$ cat src/rtl/lc_tx_sync_chk.sv
// lc_tx_sync_chk: multi-channel synchroniser, stability filter and encoding
// check for multi-bit life-cycle enables. Every channel fails safe to OFF_VAL.
// Optional feature macro: LC_TX_SYNC_CHK_STICKY_ERR_EN adds err_clr_i and
// err_sticky_o, a sticky OR of all per-channel invalid flags.
// Reset asserts asynchronously; release is expected to be synchronised upstream.

// Per-channel lane: flop chain, run-length filter, accept/encode check.
module lc_tx_sync_chk_lane #(
    parameter int              WIDTH      = 4,
    parameter logic [WIDTH-1:0] ON_VAL    = 4'hA,
    parameter logic [WIDTH-1:0] OFF_VAL   = 4'h5,
    parameter int              STAGES     = 2,
    parameter int              STABLE_CYC = 2
) (
    input  logic             clk_i,
    input  logic             rst_ni,
    input  logic [WIDTH-1:0] lc_en_i,
    output logic [WIDTH-1:0] lc_en_o,
    output logic             invalid_o,
    output logic             invalid_d
);
    localparam int CW = (STABLE_CYC > 1) ? $clog2(STABLE_CYC) : 1;
    localparam logic [CW-1:0] CNT_MAX = CW'(STABLE_CYC - 1);

    logic [STAGES-1:0][WIDTH-1:0] sync_q;
    logic [WIDTH-1:0]             sync;
    logic [WIDTH-1:0]             cand_q, cand_d;
    logic [CW-1:0]                cnt_q, cnt_d;
    logic [WIDTH-1:0]             en_d;

    assign sync = sync_q[STAGES-1];

    // Synchroniser chain; stage 0 samples the asynchronous input.
    always_ff @(posedge clk_i or negedge rst_ni) begin
        if (!rst_ni) sync_q <= {STAGES{OFF_VAL}};
        else         sync_q <= {sync_q[STAGES-2:0], lc_en_i};
    end

    // Filter: any change in sync restarts the count; a full run of equal
    // samples accepts the candidate, and the count then saturates so the
    // same value keeps being re-accepted (harmless, output unchanged).
    always_comb begin
        cand_d    = cand_q;
        cnt_d     = cnt_q;
        en_d      = lc_en_o;
        invalid_d = invalid_o;
        if (sync != cand_q) begin
            cand_d = sync;
            cnt_d  = '0;
        end else if (cnt_q != CNT_MAX) begin
            cnt_d = cnt_q + CW'(1);
        end else if (cand_q == ON_VAL) begin
            en_d      = ON_VAL;
            invalid_d = 1'b0;
        end else if (cand_q == OFF_VAL) begin
            en_d      = OFF_VAL;
            invalid_d = 1'b0;
        end else begin
            // Unknown encoding never enables anything downstream.
            en_d      = OFF_VAL;
            invalid_d = 1'b1;
        end
    end

    // Filter and output registers; outputs are driven directly by flops.
    always_ff @(posedge clk_i or negedge rst_ni) begin
        if (!rst_ni) begin
            cand_q    <= OFF_VAL;
            cnt_q     <= '0;
            lc_en_o   <= OFF_VAL;
            invalid_o <= 1'b0;
        end else begin
            cand_q    <= cand_d;
            cnt_q     <= cnt_d;
            lc_en_o   <= en_d;
            invalid_o <= invalid_d;
        end
    end
endmodule


$ cat config.mk
export PLATFORM = ihp-sg13g2
export DESIGN_NAME = lc_tx_sync_chk_lane
export DESIGN_NICKNAME = d
export VERILOG_FILES = /design/src/rtl/lc_tx_sync_chk.sv
export SDC_FILE = /design/constraint.sdc
export NUM_CORES = 1
export LEC_CHECK = 0
export BUFFER_PORTS_ARGS = -buffer_cell sg13g2_buf_2
export CAP_MARGIN = 20
export CORE_AREA = 24 24 87 90
export DETAILED_ROUTE_END_ITERATION = 8
export DIE_AREA = 0 0 111 114
export PLACE_DENSITY_LB_ADDON = 0.12
export SYNTH_ARGS = -nofsm -noshare
export SYNTH_HDL_FRONTEND = slang
export SYNTH_SLANG_ARGS = --single-unit
$ cat constraint.sdc
create_clock -name clk_i -period 1.9 [get_ports clk_i]
set_input_delay 0.19 -clock clk_i [delete_from_list [all_inputs] [get_ports clk_i]]
set_output_delay 0.19 -clock clk_i [all_outputs]
set_load 0.02 [all_outputs]
$ cat ihp-sg13g2_excerpts/config.mk
# Excerpt of ihp-sg13g2/config.mk
# The design's config.mk overrides what is set with ?=.
export DONT_USE_CELLS += \
sg13g2_lgcp_1 \
sg13g2_sighold \
sg13g2_slgcp_1 \
sg13g2_dfrbp_2
export IO_PLACER_V ?= Metal2
export IO_PLACER_H ?= Metal3
export MIN_ROUTING_LAYER    ?= Metal2
export MAX_ROUTING_LAYER    ?= Metal5
$ cat ihp-sg13g2_excerpts/tech.lef
# Excerpt of ihp-sg13g2/lef/sg13g2_tech.lef
LAYER Metal1
  TYPE ROUTING ;
  DIRECTION HORIZONTAL ;
  PITCH 0.42 ;
  WIDTH 0.16 ;
END Metal1
LAYER Metal2
  TYPE ROUTING ;
  DIRECTION VERTICAL ;
  PITCH 0.48 ;
  WIDTH 0.20 ;
END Metal2
LAYER Metal3
  TYPE ROUTING ;
  DIRECTION HORIZONTAL ;
  PITCH 0.42 ;
  WIDTH 0.20 ;
END Metal3
LAYER Metal4
  TYPE ROUTING ;
  DIRECTION VERTICAL ;
  PITCH 0.48 ;
  WIDTH 0.20 ;
END Metal4
LAYER Metal5
  TYPE ROUTING ;
  DIRECTION HORIZONTAL ;
  PITCH 0.42 ;
  WIDTH 0.20 ;
END Metal5
# Excerpt of ihp-sg13g2/lef/sg13g2_stdcell.lef
SITE CoreSite
  CLASS CORE ;
  SIZE 0.48 BY 3.78 ;
END CoreSite
$ cat ihp-sg13g2_excerpts/setRC.tcl
# Excerpt of ihp-sg13g2/setRC.tcl
# kohm/um and pF/um, for estimates until the routed wires are extracted.
set_layer_rc -layer Metal2 -resistance 2.53519E-03 -capacitance 1.69121E-04
set_layer_rc -layer Metal3 -resistance 1.54329E-03 -capacitance 1.82832E-04
set_layer_rc -layer Metal4 -resistance 6.31424E-04 -capacitance 1.66454E-04
set_layer_rc -layer Metal5 -resistance 6.84051E-04 -capacitance 8.57431E-05
set_wire_rc -signal -resistance 2.07259E-03 -capacitance 1.73072E-04
set_wire_rc -clock -resistance 2.48603E-03 -capacitance 1.44812E-04
$ cat ihp-sg13g2_excerpts/cells.lib
/* An excerpt, not the whole library; the values are those that the flow read. It holds, for a
   selection of cell families, the type with the most instances after synthesis of run 1. It also
   covers part of the worst setup path after synthesis of run 1. Delay tables are given for some
   arcs of that path. Where several tables fit an arc's edges, the slowest sets its delay; tables
   that set no delay on this path are left out. Other cells, attributes and tables are omitted. */
/* ihp-sg13g2/lib/sg13g2_stdcell_typ_1p20V_25C.lib */
library (sg13g2_stdcell_typ_1p20V_25C) {
  delay_model : table_lookup;
  capacitive_load_unit (1,pf);
  leakage_power_unit : "1pW";
  time_unit : "1ns";
  voltage_unit : "1V";
  nom_temperature : 25;
  nom_voltage : 1.2;
  operating_conditions (sg13g2_stdcell_typ_1p20V_25C) {
    process : 1;
    temperature : 25;
    voltage : 1.2;
  }
  lu_table_template (TIMING_DELAY_7x7ds1) {
    variable_1 : input_net_transition;
    variable_2 : total_output_net_capacitance;
  }
  cell (sg13g2_buf_1) {
    area : 7.2576;
    cell_leakage_power : 110.317;
    pin (X) {
      direction : "output";
      function : "A";
    }
    pin (A) {
      direction : "input";
      capacitance : 0.00226339;
      rise_capacitance : 0.00229273;
      fall_capacitance : 0.00223405;
    }
  }
  cell (sg13g2_dfrbpq_1) {
    area : 48.9888;
    cell_leakage_power : 510.516;
    pin (Q) {
      direction : "output";
      function : "IQ";
    }
    pin (CLK) {
      direction : "input";
      capacitance : 0.00276968;
      rise_capacitance : 0.00296935;
      fall_capacitance : 0.00253673;
    }
    pin (D) {
      direction : "input";
      capacitance : 0.00141962;
      rise_capacitance : 0.00140953;
      fall_capacitance : 0.00142972;
    }
    pin (RESET_B) {
      direction : "input";
      capacitance : 0.00508666;
      rise_capacitance : 0.00509659;
      fall_capacitance : 0.00507838;
    }
    ff (IQ,IQN) {
      clear : "RESET_B'";
      clocked_on : "CLK";
      next_state : "D";
    }
  }
  cell (sg13g2_mux2_1) {
    area : 18.144;
    pin (X) {
      direction : "output";
      function : "(!S*A0)+(S*A1)";
      timing () {
        related_pin : "S";
        timing_sense : negative_unate;
        timing_type : combinational;
        when : "(A0 * !A1)";
        cell_rise (TIMING_DELAY_7x7ds1) {
          index_1 ("0.0186, 0.0966, 0.174, 0.3294, 0.6408, 1.263, 2.5074");
          index_2 ("0.001, 0.0234, 0.039, 0.0648, 0.108, 0.18, 0.3");
          values ( \
            "0.115562, 0.184804, 0.228487, 0.300162, 0.420002, 0.619189, 0.950864", \
            "0.148863, 0.218209, 0.261906, 0.333675, 0.453421, 0.652689, 0.984593", \
            "0.169573, 0.238893, 0.282511, 0.354227, 0.473924, 0.673092, 1.00505", \
            "0.198968, 0.268352, 0.312032, 0.383808, 0.503451, 0.702602, 1.03451", \
            "0.239616, 0.309238, 0.352924, 0.424786, 0.544443, 0.743686, 1.07545", \
            "0.291374, 0.361519, 0.405289, 0.477068, 0.596893, 0.796155, 1.12786", \
            "0.354329, 0.426147, 0.46997, 0.541779, 0.661602, 0.861093, 1.19323" \
          );
        }
      }
    }
    pin (A0) {
      direction : "input";
      capacitance : 0.00278055;
      rise_capacitance : 0.00282301;
      fall_capacitance : 0.00273808;
    }
    pin (A1) {
      direction : "input";
      capacitance : 0.00288461;
      rise_capacitance : 0.0029269;
      fall_capacitance : 0.00284232;
    }
    pin (S) {
      direction : "input";
      capacitance : 0.00505031;
      rise_capacitance : 0.00509659;
      fall_capacitance : 0.00500403;
    }
  }
  cell (sg13g2_nand2_2) {
    area : 10.8864;
    pin (Y) {
      direction : "output";
      function : "!(A*B)";
      timing () {
        related_pin : "B";
        timing_sense : negative_unate;
        timing_type : combinational;
        cell_fall (TIMING_DELAY_7x7ds1) {
          index_1 ("0.0186, 0.0966, 0.174, 0.3294, 0.6408, 1.263, 2.5074");
          index_2 ("0.001, 0.0468, 0.078, 0.1296, 0.216, 0.36, 0.6");
          values ( \
            "0.0335398, 0.133185, 0.199677, 0.309473, 0.493418, 0.799786, 1.31017", \
            "0.0573555, 0.170153, 0.237361, 0.347459, 0.53152, 0.838136, 1.34871", \
            "0.0707263, 0.201703, 0.271956, 0.383336, 0.567648, 0.874229, 1.38559", \
            "0.0874377, 0.253501, 0.332187, 0.450887, 0.638709, 0.946017, 1.45676", \
            "0.109149, 0.33448, 0.431088, 0.567201, 0.771483, 1.08904, 1.60204", \
            "0.141235, 0.454795, 0.580609, 0.752435, 0.993675, 1.34648, 1.8855", \
            "0.190172, 0.620193, 0.797667, 1.02807, 1.33693, 1.76615, 2.37824" \
          );
        }
      }
    }
    pin (A) {
      direction : "input";
      capacitance : 0.00559162;
      rise_capacitance : 0.00568422;
      fall_capacitance : 0.00549903;
    }
    pin (B) {
      direction : "input";
      capacitance : 0.00571313;
      rise_capacitance : 0.00595231;
      fall_capacitance : 0.00547395;
    }
  }
  cell (sg13g2_xor2_1) {
    area : 14.5152;
    cell_leakage_power : 184.817;
    pin (X) {
      direction : "output";
      function : "(A^B)";
    }
    pin (A) {
      direction : "input";
      capacitance : 0.00574527;
      rise_capacitance : 0.00581365;
      fall_capacitance : 0.00567688;
    }
    pin (B) {
      direction : "input";
      capacitance : 0.00513561;
      rise_capacitance : 0.00521677;
      fall_capacitance : 0.00505445;
    }
  }
}
# Word-level counts from Yosys, hierarchy flattened
# Cells that the tools add are included.
[totals] reg_bits=18 latchBits=0 ram_bits=0 rom_bits=0 out_inout_bits=6 n_memories=0
[op_classes] n_addsub=1 multipliers=0 div_mod_pow=0 magnitude_cmp=0 eq_ne=3 shifts=0 mux=7 bitwise=1 reduce_logical=1
[ops] operator="$mux W1" n=6
[ops] operator="$eq A4 B3 Y1 const B" n=1
[ops] operator="$eq A4 B4 Y1 const B" n=1
[ops] operator="$mux W4" n=1
[ops] operator="$ne A4 B4 Y1" n=1
[ops] operator="$reduce_and A2 Y1" n=1
[ops] operator="$add A1 B1 Y1 const B" n=1
[ops] operator="$not A1 Y1" n=1

# Depth between registers and ports, before layout
# Gate-level depths: netlist of run 1.
[depth] depth_word=5 mapped_depth=4

# Worst setup path after synthesis of run 1
# Ideal clock, no wire load.
[synth_path] path_kind="register to output" from="reg cand_q[2]" to="out invalid_d" t_arrival_ps=741 t_required_ps=1710 path_slack_ps=969 stages_incl_launch_ff=5 n_path_buf=0 cell_sequence="dfrbpq_1 -> xor2_1 -> nor4_2 -> nand2_2 -> mux2_1"
[synth_via] elab_chain_len=5 word_cells_on_any_way=7
[synth_lines] element="from (decl)" line_no="27" rtl="logic [WIDTH-1:0] cand_q, cand_d;"
[synth_lines] element="from (signal assigned)" line_no="73" rtl="cand_q <= cand_d;"
[synth_lines] element="$eq A4 B3 Y1" line_no="55" rtl="end else if (cand_q == OFF_VAL) begin"
[synth_lines] element="$mux W1" line_no="55"
[synth_lines] element="$mux W1" line_no="52" rtl="end else if (cand_q == ON_VAL) begin"
[synth_lines] element="$mux W1" line_no="50" rtl="end else if (cnt_q != CNT_MAX) begin"
[synth_lines] element="$mux W1 (*)" line_no="47" rtl="if (sync != cand_q) begin"
[synth_lines] element="to (decl)" line_no="20" rtl="output logic invalid_d"
# Mark *: on every way between the ends. The rest lies on a longest branch, timed or not.

# Worst setup path after layout of run 1
[layout_path] from="reg cand_q[0]" to="out invalid_d"
# The elaborated chain is that of the path after synthesis.

# The excerpt's cells in the synthesized netlist of run 1
[synth_cell_usage] cell="dfrbpq_1" n=16 area_um2=783.8
[synth_cell_usage] cell="buf_1" n=6 area_um2=43.5
[synth_cell_usage] cell="xor2_1" n=4 area_um2=58.1
[synth_cell_usage] cell="mux2_1" n=3 area_um2=54.4
[synth_cell_usage] cell="nand2_2" n=1 area_um2=10.9
[synth_cell_usage] cell="types not in the excerpt (5)" n=7 area_um2=72.6
[synth_cell_usage] cell="all cells" n=37 area_um2=1023.3

# Slew, load and delay along the worst setup path after synthesis of run 1
# Ideal clock, no wire load.
[synth_path_start] path_kind="register to output" launch_clk_at_ns=0.0000
[synth_path_arcs] cell="dfrbpq_1" pins="CLK to Q" edge_in_out="rise to fall" input_slew_ns=0.0000 load_pF=0.0111 arc_delay_ns=0.1700 out_arrival_ns=0.1700
[synth_path_arcs] cell="xor2_1" pins="A to X" edge_in_out="fall to fall" input_slew_ns=0.0434 load_pF=0.0058 arc_delay_ns=0.1102 out_arrival_ns=0.2801
[synth_path_arcs] cell="nor4_2" pins="A to Y" edge_in_out="fall to rise" input_slew_ns=0.0580 load_pF=0.0074 arc_delay_ns=0.1623 out_arrival_ns=0.4424
[synth_path_arcs] cell="nand2_2" pins="B to Y" edge_in_out="rise to fall" input_slew_ns=0.1262 load_pF=0.0150 arc_delay_ns=0.0991 out_arrival_ns=0.5416
[synth_path_arcs] cell="mux2_1" pins="S to X" edge_in_out="fall to rise" input_slew_ns=0.0666 load_pF=0.0214 arc_delay_ns=0.1992 out_arrival_ns=0.7408
[synth_capture] t_arrival_ns=0.7408 t_required_ns=1.7100 path_slack_ns=0.9692

==> flow_metrics.py, run 1 <==
metrics = {
    "clocking": {
        "clock_tree_from_tritoncts": "built",
        "cts_resized": 0,
        "cts_buffer_depth": 2,
        "clock_latency_ns": 0.17,
        "cts_inserted_buffers": 5,
        "cts_htree_levels": 2,
        "cts-root-buf": "sg13g2_buf_2",
        "postCtsSetupRepairBufs": 0,
        "ctsHoldBuffers": 0,
        "tritoncts_num_sinks": 16,
        "clk_pin_slew_worst_paths_ns": 0.05,
    },
    "placement": {
        "place_ws_ns": 0.849,
        "total_of_buffers_placed_on_input_and_output_ports": 11,
        "replace_congestion": 0.475,
        "placed_cells_incl_taps": 44,
        "hpwl_um": 1040,
    },
    "status": {
        "outcome": "completed",
    },
    "floorplan": {
        "ioPinCount": 12,
        "rows": 16,
        "tapCellCount": 0,
        "die_area_mm2": 0.0127,
        "initial_utilization_pct": 26.9,
        "die_h_um": 114,
        "die_x_um": 111,
        "design.core.area_mm2": 0.00380,
    },
    "routing": {
        "antenna_left": 0,
        "first_iteration_detailed_routing_drc_count": 9,
        "route.detailed.vias_per_inst": 5.49,
        "wl_per_cell_um": 26.9,
        "drt_drc_violations_left": 0,
        "totalWireLength_um": 1320,
        "vias": 269,
        "drt_pass1_iterations": 2,
    },
    "cells_and_area": {
        "fillCellCount": 267,
        "nets": 57,
        "relative_area_change_from_synthesis_to_final_layout_pct": 11.3,
        "final-seq-area_um2": 784,
        "fin_util_pct": 30.0,
        "final_cell_count_no_fill": 49,
        "antenna-diode-count": 0,
        "layout-drive-gt1-share_pct": 38.8,
        "area_of_combinational_cells_with_multiple_inputs_um2": 180,
    },
    "setup_path": {
        "critical-path-top-delay-family": "simple AND/OR/NAND/NOR gates",
        "worst_setup_path_end_kind": "output port",
        "timing.critical_path.from_type": "flip-flop",
        "critPathMaxStageDelay_ns": 0.20,
        "cp_cell_sequence": "xor2_1 > nor4_2 > nand2_2 > mux2_1 > buf_2",
        "crit_fanout": 3,
        "crit_path_class": "flip-flop to output port",
        "critPathSlowestCell": "sg13g2_dfrbpq_1",
        "worst_ep_arrival_time_ns": 1.04,
        "worstPathRequired_ns": 1.71,
        "sum_of_buffers_and_inverters_on_the_critical_path": 1,
    },
    "sta": {
        "tightest_slew_ns": 0.226,
        "worst_slack_ns": 0.667,
        "max_clock_freq_mhz": 811,
        "rsz0062_at_grt": "false",
        "fin_skew_ns": 0.00164,
        "number_of_max_fanout_violations_in_the_final_report": 0,
        "drv_slew": 0,
        "fin_crit_ns": 1.23,
        "fin_setup_tns_ns": 0,
        "slew-limit-headroom_pct": 91.0,
        "finalHoldViolations": 0,
        "setup_viol": 0,
        "post-route-period-util_pct": 64.9,
    },
    "power_and_ir_drop": {
        "power.density_mw_per_mm2": 550,
        "totalPowerFinal_w": 0.000627,
        "vdd_ir_drop_max_mv": 2.34,
        "power.static_leakage_nw": 168,
    },
    "yosys": {
        "synthSimpleGateAreaFrac_pct": 6.56,
        "synth-seq-area-share_pct": 76.6,
        "synthXorXnorAreaFrac_pct": 5.67,
        "synth_largest_area_cell": "sg13g2_dfrbpq_1",
        "syn_nets": 43,
        "synth_top_cells_by_area": "sg13g2_dfrbpq_1, sg13g2_xor2_1, sg13g2_mux2_1, sg13g2_buf_1, sg13g2_nor4_2",
        "ys_warnings": 1,
        "postSynthAreaPerCell_um2": 27.7,
        "combinational_family_with_the_most_area_after_synthesis": "simple AND/OR/NAND/NOR gates",
        "postSynthRegisterBits": 16,
        "distinct_cell_type_count_after_synthesis": 10,
        "netlist_area_pre_place_mm2": 0.00102,
        "synth_cells": 37,
        "synth-compound-area-share_pct": 0,
        "muxShareOfSynthArea_pct": 5.32,
        "netlist.area_leader.share_pct": 76.6,
    },
    "global_route": {
        "grt_pass1_vias": 311,
        "grt_start_max_net_pins": 9,
        "antenna_found_initial": 0,
        "global_route_wire_length_before_repair_um": 2160,
        "global_route.overflow_total": 0,
        "grt_usage_pct": 1.78,
    },
    "min_path": {
        "hp-class": "input pin to flip-flop",
    },
    "run": {
        "timing.max_cap.violations": 0,
    },
}
-- flip-flops by register name, indices dropped and copies added (netlist names) --
signal,cells
cand_q,4
lc_en_o,2
cnt_q,1
sync,4
sync_q,4
invalid_o,1
-- layout by cell type, fill, tap and decap left out --
cell,count
sg13g2_mux2_1,3
sg13g2_buf_1,2
sg13g2_buf_2,16
sg13g2_nand2_2,1
sg13g2_nor4_1,1
sg13g2_nor4_2,1
sg13g2_and4_2,1
sg13g2_dfrbpq_1,16
sg13g2_inv_1,3
sg13g2_nor2_1,1
sg13g2_xor2_1,4
-- worst paths after layout --
check                      slack, ns  cells after the start               endpoint             startpoint
max                             0.67                      5              invalid_d  cand_q[0]$_DFFE_PN1P_
min                              0.1                      1    sync_q[1]$_DFF_PN0_             lc_en_i[1]
max reg2reg                     1.02                      4    invalid_o$_DFF_PN0_  cand_q[0]$_DFFE_PN1P_
min reg2reg                     0.20                      0      sync[1]$_DFF_PN0_    sync_q[1]$_DFF_PN0_
max in group asynchronous       1.40                      2  cand_q[3]$_DFFE_PN0P_                 rst_ni
min in group asynchronous       0.21                      1      sync[2]$_DFF_PN1_                 rst_ni
-- kinds of logic (layout without fill, tap and decap cells) --
group / Yosys count / in the layout
flops: 16 / 16
buf+inv: 9 / 21
simple gates: 5 / 5
xor+xnor: 4 / 4
mux: 3 / 3
-- layer usage --
metal	routed length, um	GRT usage, %
Metal2	626	3.97
Metal3	692	3.24
Metal4	0	0
Metal5	0	0
-- area by class of cell --
class	instances	area share, %
multi-input combinational	12	15.8
inverter	3	1.43
sequential	16	68.8
timing repair buffer	13	10.0
clock buffer	5	3.98
-- worst register-to-register path: stages (launching register included) --
cell,delay (ns)
sg13g2_dfrbpq_1,0.20
sg13g2_xor2_1,0.12
sg13g2_nor4_2,0.17
sg13g2_nand2_2,0.11
sg13g2_mux2_1,0.15
-- where the power goes --
part	total, W	switching [W]	internal [W]
clock	0.000119	0.0000666	0.0000519
combinational	0.0000349	0.0000192	0.0000157
sequential	0.000473	0.00000596	0.000467
-- through the flow --
step                hold slack [ns]  instance area [um^2]
finish                       0.0986                  1140
global route                 0.0743                  1140
CTS                          0.0911                  1140
detailed placement            0.185                  1090
global placement              0.185                  1090
floorplan                     0.184                  1020
-- cells in the mapped netlist --
master           count
sg13g2_nand2_2       1
sg13g2_dfrbpq_1     16
sg13g2_nor4_2        1
sg13g2_nor2_1        1
sg13g2_inv_1         3
sg13g2_nor4_1        1
sg13g2_and4_2        1
sg13g2_mux2_1        3
sg13g2_xor2_1        4
sg13g2_buf_1         6
Note: power is estimated with default switching activity, not from simulation.
==> run 2, diff against run 1 <==
Clock period 1.9 ns to 1.1 ns, I/O delays scaled along.
==> run 2 against run 1 <==
The flow now finishes with violations (setup timing). Global-route usage grew 0.24 points. Sequential cell count is the same. Final cell count is 12% higher. Count of clock-buffer cells in the layout did not move. Clock power up 83%. Power rose by 78%. Highest routed layer is now Metal4.
==> flow_metrics.py, run 2 (synthesized netlist as in run 1, its figures left out) <==
metrics = {
    "placement": {
        "hpwl_um": 1020,
        "placed_cells_incl_taps": 44,
        "place_ws_ns": 0.143,
        "total_of_buffers_placed_on_input_and_output_ports": 11,
        "replace_congestion": 0.471,
        "postPlaceCellArea_mm2": 0.00109,
    },
    "cells_and_area": {
        "layout-drive-gt1-share_pct": 40.0,
        "layout_common_cells": "sg13g2_buf_2, sg13g2_dfrbpq_1, sg13g2_buf_1",
        "relative_area_change_from_synthesis_to_final_layout_pct": 19.3,
        "layout.cells.most_common": "sg13g2_buf_2",
        "nets": 63,
        "fillCellCount": 255,
        "antenna-diode-count": 0,
        "final-seq-area_um2": 789,
        "final_cell_area_mm2": 0.00122,
        "area_of_combinational_cells_with_multiple_inputs_um2": 180,
        "final_cell_count_no_fill": 55,
    },
    "min_path": {
        "min_to": "sync_q[0]$_DFF_PN1_",
        "timing.hold.worst_path_depth": 2,
        "worstHoldStart": "lc_en_i[0]",
        "hp-class": "input pin to flip-flop",
    },
    "floorplan": {
        "rows": 16,
        "die_x_um": 111,
        "initial_utilization_pct": 26.9,
        "design.core.area_mm2": 0.00380,
        "die_area_mm2": 0.0127,
        "tapCellCount": 0,
        "ioPinCount": 12,
        "die_h_um": 114,
    },
    "routing": {
        "route.metal4.wl_um": 12,
        "drt_pass1_iterations": 2,
        "drt-metal2-wl_um": 767,
        "antenna_left": 0,
        "wl_per_cell_um": 27.1,
        "route.metal3.wl_um": 708,
        "drt_drc_violations_left": 0,
        "totalWireLength_um": 1490,
        "first_iteration_detailed_routing_drc_count": 11,
        "vias": 287,
        "route.detailed.vias_per_inst": 5.22,
    },
    "sta": {
        "post-route-period-util_pct": 101,
        "tightest_slew_ns": 0.222,
        "drv_slew": 0,
        "rsz0062_at_grt": "true",
        "number_of_max_fanout_violations_in_the_final_report": 0,
        "worst_slack_ns": -0.00701,
        "slew-limit-headroom_pct": 91.1,
        "finalHoldViolations": 0,
        "fin_skew_ns": 0.00285,
        "fin_crit_ns": 1.11,
        "setup_viol": 1,
        "max_clock_freq_mhz": 903,
    },
    "global_route": {
        "global_route.overflow_total": 0,
        "antenna_found_initial": 0,
        "global_route_wire_length_before_repair_um": 2330,
        "grt_pass1_vias": 310,
        "grt_usage_pct": 2.02,
        "grt_start_max_net_pins": 9,
    },
    "setup_path": {
        "timing.rr.start": "cand_q[2]$_DFFE_PN1P_",
        "worstPathRequired_ns": 0.99,
        "crit_fanout": 2,
        "critPathSlowestCell": "sg13g2_dfrbpq_2",
        "worst_ep_arrival_time_ns": 1.00,
        "crit_path_class": "flip-flop to output port",
        "r2r_setup_slack_ns": 0.19,
        "critPathLaunch": "cand_q[2]$_DFFE_PN1P_",
        "worst_setup_path_end_kind": "output port",
        "cp_cell_sequence": "xor2_1 > nor4_2 > nand2_2 > mux2_1 > buf_8",
        "critPathMaxStageDelay_ns": 0.19,
        "timing.reg2reg.worst_path_depth": 5,
        "timing.critical_path.from_type": "flip-flop",
        "regToRegEndpoint": "lc_en_o[2]$_DFFE_PN1P_",
    },
    "power_and_ir_drop": {
        "totalPowerFinal_w": 0.00112,
        "power.static_leakage_nw": 165,
        "vdd_ir_drop_max_mv": 3.28,
        "power.density_mw_per_mm2": 915,
    },
    "clocking": {
        "cts_htree_levels": 2,
        "cts_buffer_depth": 2,
        "cts-root-buf": "sg13g2_buf_2",
        "clk_pin_slew_worst_paths_ns": 0.05,
        "cts_inserted_buffers": 5,
        "clock_latency_ns": 0.19,
        "clock_tree_from_tritoncts": "built",
        "tritoncts_num_sinks": 16,
    },
    "status": {
        "outcome": "finished, violations left",
        "failing_checks": "setup timing",
    },
    "run": {
        "timing.max_cap.violations": 0,
    },
}
## run 2: changes by cell type in the layout (fill, tap and decap cells not counted)
cell                  before  now
sg13g2_buf_1               2    6
sg13g2_dfrbpq_1           16   13
sg13g2_buf_8               0    1
sg13g2_dfrbpq_2            0    3
sg13g2_buf_2              16   15
sg13g2_dlygate4sd3_1       0    2
## run 2: worst max path at each step
stage                          end  slack (ns)  depth (start not counted)
2_1_floorplan  invalid_o$_DFF_PN0_        0.22                          4
3_3_place_gp             invalid_d        0.14                          5
3_5_place_dp             invalid_d        0.14                          5
4_1_cts                  invalid_d       -0.05                          5
5_1_grt                  invalid_d       -0.11                          5
6_report                 invalid_d      -0.007                          5
## run 2: power by group
| group | switching [W] | internal (W) |
|---|---|---|
| clock network | 0.000128 | 0.0000898 |
| logic | 0.0000365 | 0.0000436 |
| registers | 0.00000958 | 0.000809 |
| total | 0.000175 | 0.000942 |
## run 2: per-stage QoR
stage                     hold WS (ns)  setup TNS, ns  util (%)
after detailed placement         0.186              0      28.8
after global placement           0.184              0      28.8
after CTS                       0.0209        -0.0451      31.7
after global routing           0.00863         -0.112      32.1
final                           0.0262       -0.00701      32.1
after floorplan                  0.142              0         -
## run 2: area by class of cell
class                   instances  area share (%)
flip-flops and latches         16            64.6
repair buffers                 19            15.6
multi-input cells              12            14.7
clock buffers                   5            3.71
inverters                       3            1.34
## run 2: per-layer routing
layer,part of all wire [%],vias up,GRT usage (%)
Metal5,0,-,0
Metal4,0.81,0,0
Metal3,48,2,3.30
Metal2,52,122,5.01
Metal1,-,163,-
## run 2: critical path: cells and delay by family (launching register included)
family        cells  cell delay (ns)
mux               1             0.16
simple gates      2             0.26
buf+inv           1             0.09
xor+xnor          1             0.11
flops             1             0.19
## run 2: timing repair
item	4_1_cts	5_1_grt
endpoints found under the setup margin	1	1
endpoints found under the hold margin	2	0
setup buffers	2	2
pin swaps	2	2
hold buffers	2	0
resized for setup	3	1
==> run 3, diff against run 2 <==
Settings changed: SKIP_CTS_REPAIR_TIMING from default to 1.
==> run 3 against run 2 <==
The flow still finishes with violations (setup timing). Clock power about the same. Sequential share of layout area grew 0.73 points. Count of clock-buffer cells in the layout unchanged. Global-route usage shrank 0.16 points. Via count increased by 3.8%. Critical path depth unchanged. Setup slack better by 0.0011 ns. Fmax hardly changed. Power decreased by 0.27%. Non-clock buffer count fell by 2. Highest routed layer unchanged.
==> flow_metrics.py, run 3 (synthesized netlist as in run 1, its figures left out) <==
metrics = {
    "floorplan": {
        "die_area_mm2": 0.0127,
        "die_h_um": 114,
        "design.core.area_mm2": 0.00380,
        "die_x_um": 111,
        "tapCellCount": 0,
        "ioPinCount": 12,
        "initial_utilization_pct": 26.9,
        "rows": 16,
    },
    "setup_path": {
        "timing.critical_path.from_type": "flip-flop",
        "worstPathRequired_ns": 0.99,
        "cp_cell_sequence": "xor2_1 > nor4_2 > nand2_2 > mux2_1 > buf_8",
        "worst_ep_arrival_time_ns": 1.00,
        "critical-path-top-delay-family": "simple AND/OR/NAND/NOR gates",
        "crit_fanout": 3,
        "critical_path_depth": 5,
        "timing.reg2reg.worst_path_depth": 5,
        "crit_path_class": "flip-flop to output port",
        "critPathSlowestCell": "sg13g2_dfrbpq_2",
        "worst_setup_path_end_kind": "output port",
        "critPathMaxStageDelay_ns": 0.20,
        "sum_of_buffers_and_inverters_on_the_critical_path": 1,
    },
    "placement": {
        "total_of_buffers_placed_on_input_and_output_ports": 11,
        "replace_congestion": 0.471,
        "postPlaceCellArea_mm2": 0.00109,
        "hpwl_um": 1020,
    },
    "cells_and_area": {
        "final_cell_area_mm2": 0.00120,
        "fillCellCount": 254,
        "area_of_combinational_cells_with_multiple_inputs_um2": 180,
        "fin_util_pct": 31.7,
        "nets": 61,
        "layout-drive-gt1-share_pct": 39.6,
        "layout_common_cells": "sg13g2_buf_2, sg13g2_dfrbpq_1, sg13g2_xor2_1, sg13g2_buf_1",
        "final-seq-area_um2": 787,
        "antenna-diode-count": 0,
        "layout.cells.most_common": "sg13g2_buf_2",
        "relative_area_change_from_synthesis_to_final_layout_pct": 17.7,
    },
    "clocking": {
        "cts_inserted_buffers": 5,
        "clk_pin_slew_worst_paths_ns": 0.05,
        "cts_buffer_depth": 2,
        "tritoncts_num_sinks": 16,
        "clock_tree_from_tritoncts": "built",
        "clock_latency_ns": 0.19,
        "cts-root-buf": "sg13g2_buf_2",
        "cts_htree_levels": 2,
    },
    "routing": {
        "totalWireLength_um": 1470,
        "vias": 298,
        "wl_per_cell_um": 27.7,
        "drt_drc_violations_left": 0,
        "drt-metal2-wl_um": 723,
        "drt_pass1_iterations": 2,
        "route.detailed.vias_per_inst": 5.62,
        "antenna_left": 0,
        "route.metal3.wl_um": 733,
        "route.metal4.wl_um": 12,
        "first_iteration_detailed_routing_drc_count": 4,
    },
    "status": {
        "outcome": "finished, violations left",
        "failing_checks": "setup timing",
    },
    "power_and_ir_drop": {
        "power.density_mw_per_mm2": 925,
        "totalPowerFinal_w": 0.00111,
        "power.static_leakage_nw": 167,
        "vdd_ir_drop_max_mv": 2.67,
    },
    "global_route": {
        "grt_pass1_vias": 295,
        "grt_start_max_net_pins": 9,
        "global_route.overflow_total": 0,
        "antenna_found_initial": 0,
        "grt_usage_pct": 1.87,
        "global_route_wire_length_before_repair_um": 2120,
    },
    "sta": {
        "tightest_slew_ns": 0.219,
        "slew-limit-headroom_pct": 91.3,
        "max_clock_freq_mhz": 904,
        "worst_slack_ns": -0.00595,
        "number_of_max_fanout_violations_in_the_final_report": 0,
        "post-route-period-util_pct": 101,
        "rsz0062_at_grt": "true",
        "setup_viol": 1,
        "drv_slew": 0,
        "finalHoldViolations": 0,
        "fin_crit_ns": 1.11,
        "fin_skew_ns": 0.00189,
    },
    "run": {
        "timing.max_cap.violations": 0,
    },
    "min_path": {
        "hp-class": "input pin to flip-flop",
        "timing.hold.worst_path_depth": 2,
    },
}
-- run 3: cell types whose count changed in the layout (fill, tap and decap cells not counted) --
cell             change
sg13g2_dfrbpq_2      -1
sg13g2_buf_1         -2
sg13g2_dfrbpq_1      +1
-- run 3: area by class of cell --
| cell class | count | share of cell area [%] |
|---|---|---|
| clock buffer | 5 | 3.77 |
| inverter | 3 | 1.36 |
| multi-input combinational | 12 | 14.9 |
| sequential | 16 | 65.4 |
| timing repair buffer | 17 | 14.6 |
-- run 3: final timing paths --
path / startpoint / to / slack [ns]
setup / recovery: cand_q[1]$_DFFE_PN0P_ / invalid_d / -0.006
hold / removal: lc_en_i[0] / sync_q[0]$_DFF_PN1_ / 0.03
setup reg to reg: cand_q[1]$_DFFE_PN0P_ / lc_en_o[2]$_DFFE_PN1P_ / 0.19
hold reg to reg: sync_q[0]$_DFF_PN1_ / sync[0]$_DFF_PN1_ / 0.20
max in group asynchronous: rst_ni / lc_en_o[2]$_DFFE_PN1P_ / 0.73
min in group asynchronous: rst_ni / sync[3]$_DFF_PN0_ / 0.09
-- run 3: metal layers --
metal	vias to the layer above	part of all wire, %	global-route usage, %
Metal4	0	0.82	0
Metal3	2	50	3.30
Metal2	136	49	4.28
Metal1	160	-	-
Metal5	-	0	0
-- run 3: where the power goes --
group	switching [W]	total, W	internal [W]
registers	0.0000105	0.000819	0.000808
clock network	0.000127	0.000217	0.0000898
logic	0.0000356	0.0000781	0.0000426
-- run 3: stage by stage --
stage	std cells	setup TNS (ns)	hold WS, ns	worst slack [ns]
2_1_floorplan	37	0	0.142	0.217
3_3_place_gp	44	0	0.184	0.138
3_5_place_dp	44	0	0.186	0.143
4_1_cts	49	-0.0755	-0.000457	-0.0755
5_1_grt	53	-0.0901	0.00863	-0.0901
6_report	53	-0.00595	0.0252	-0.00595
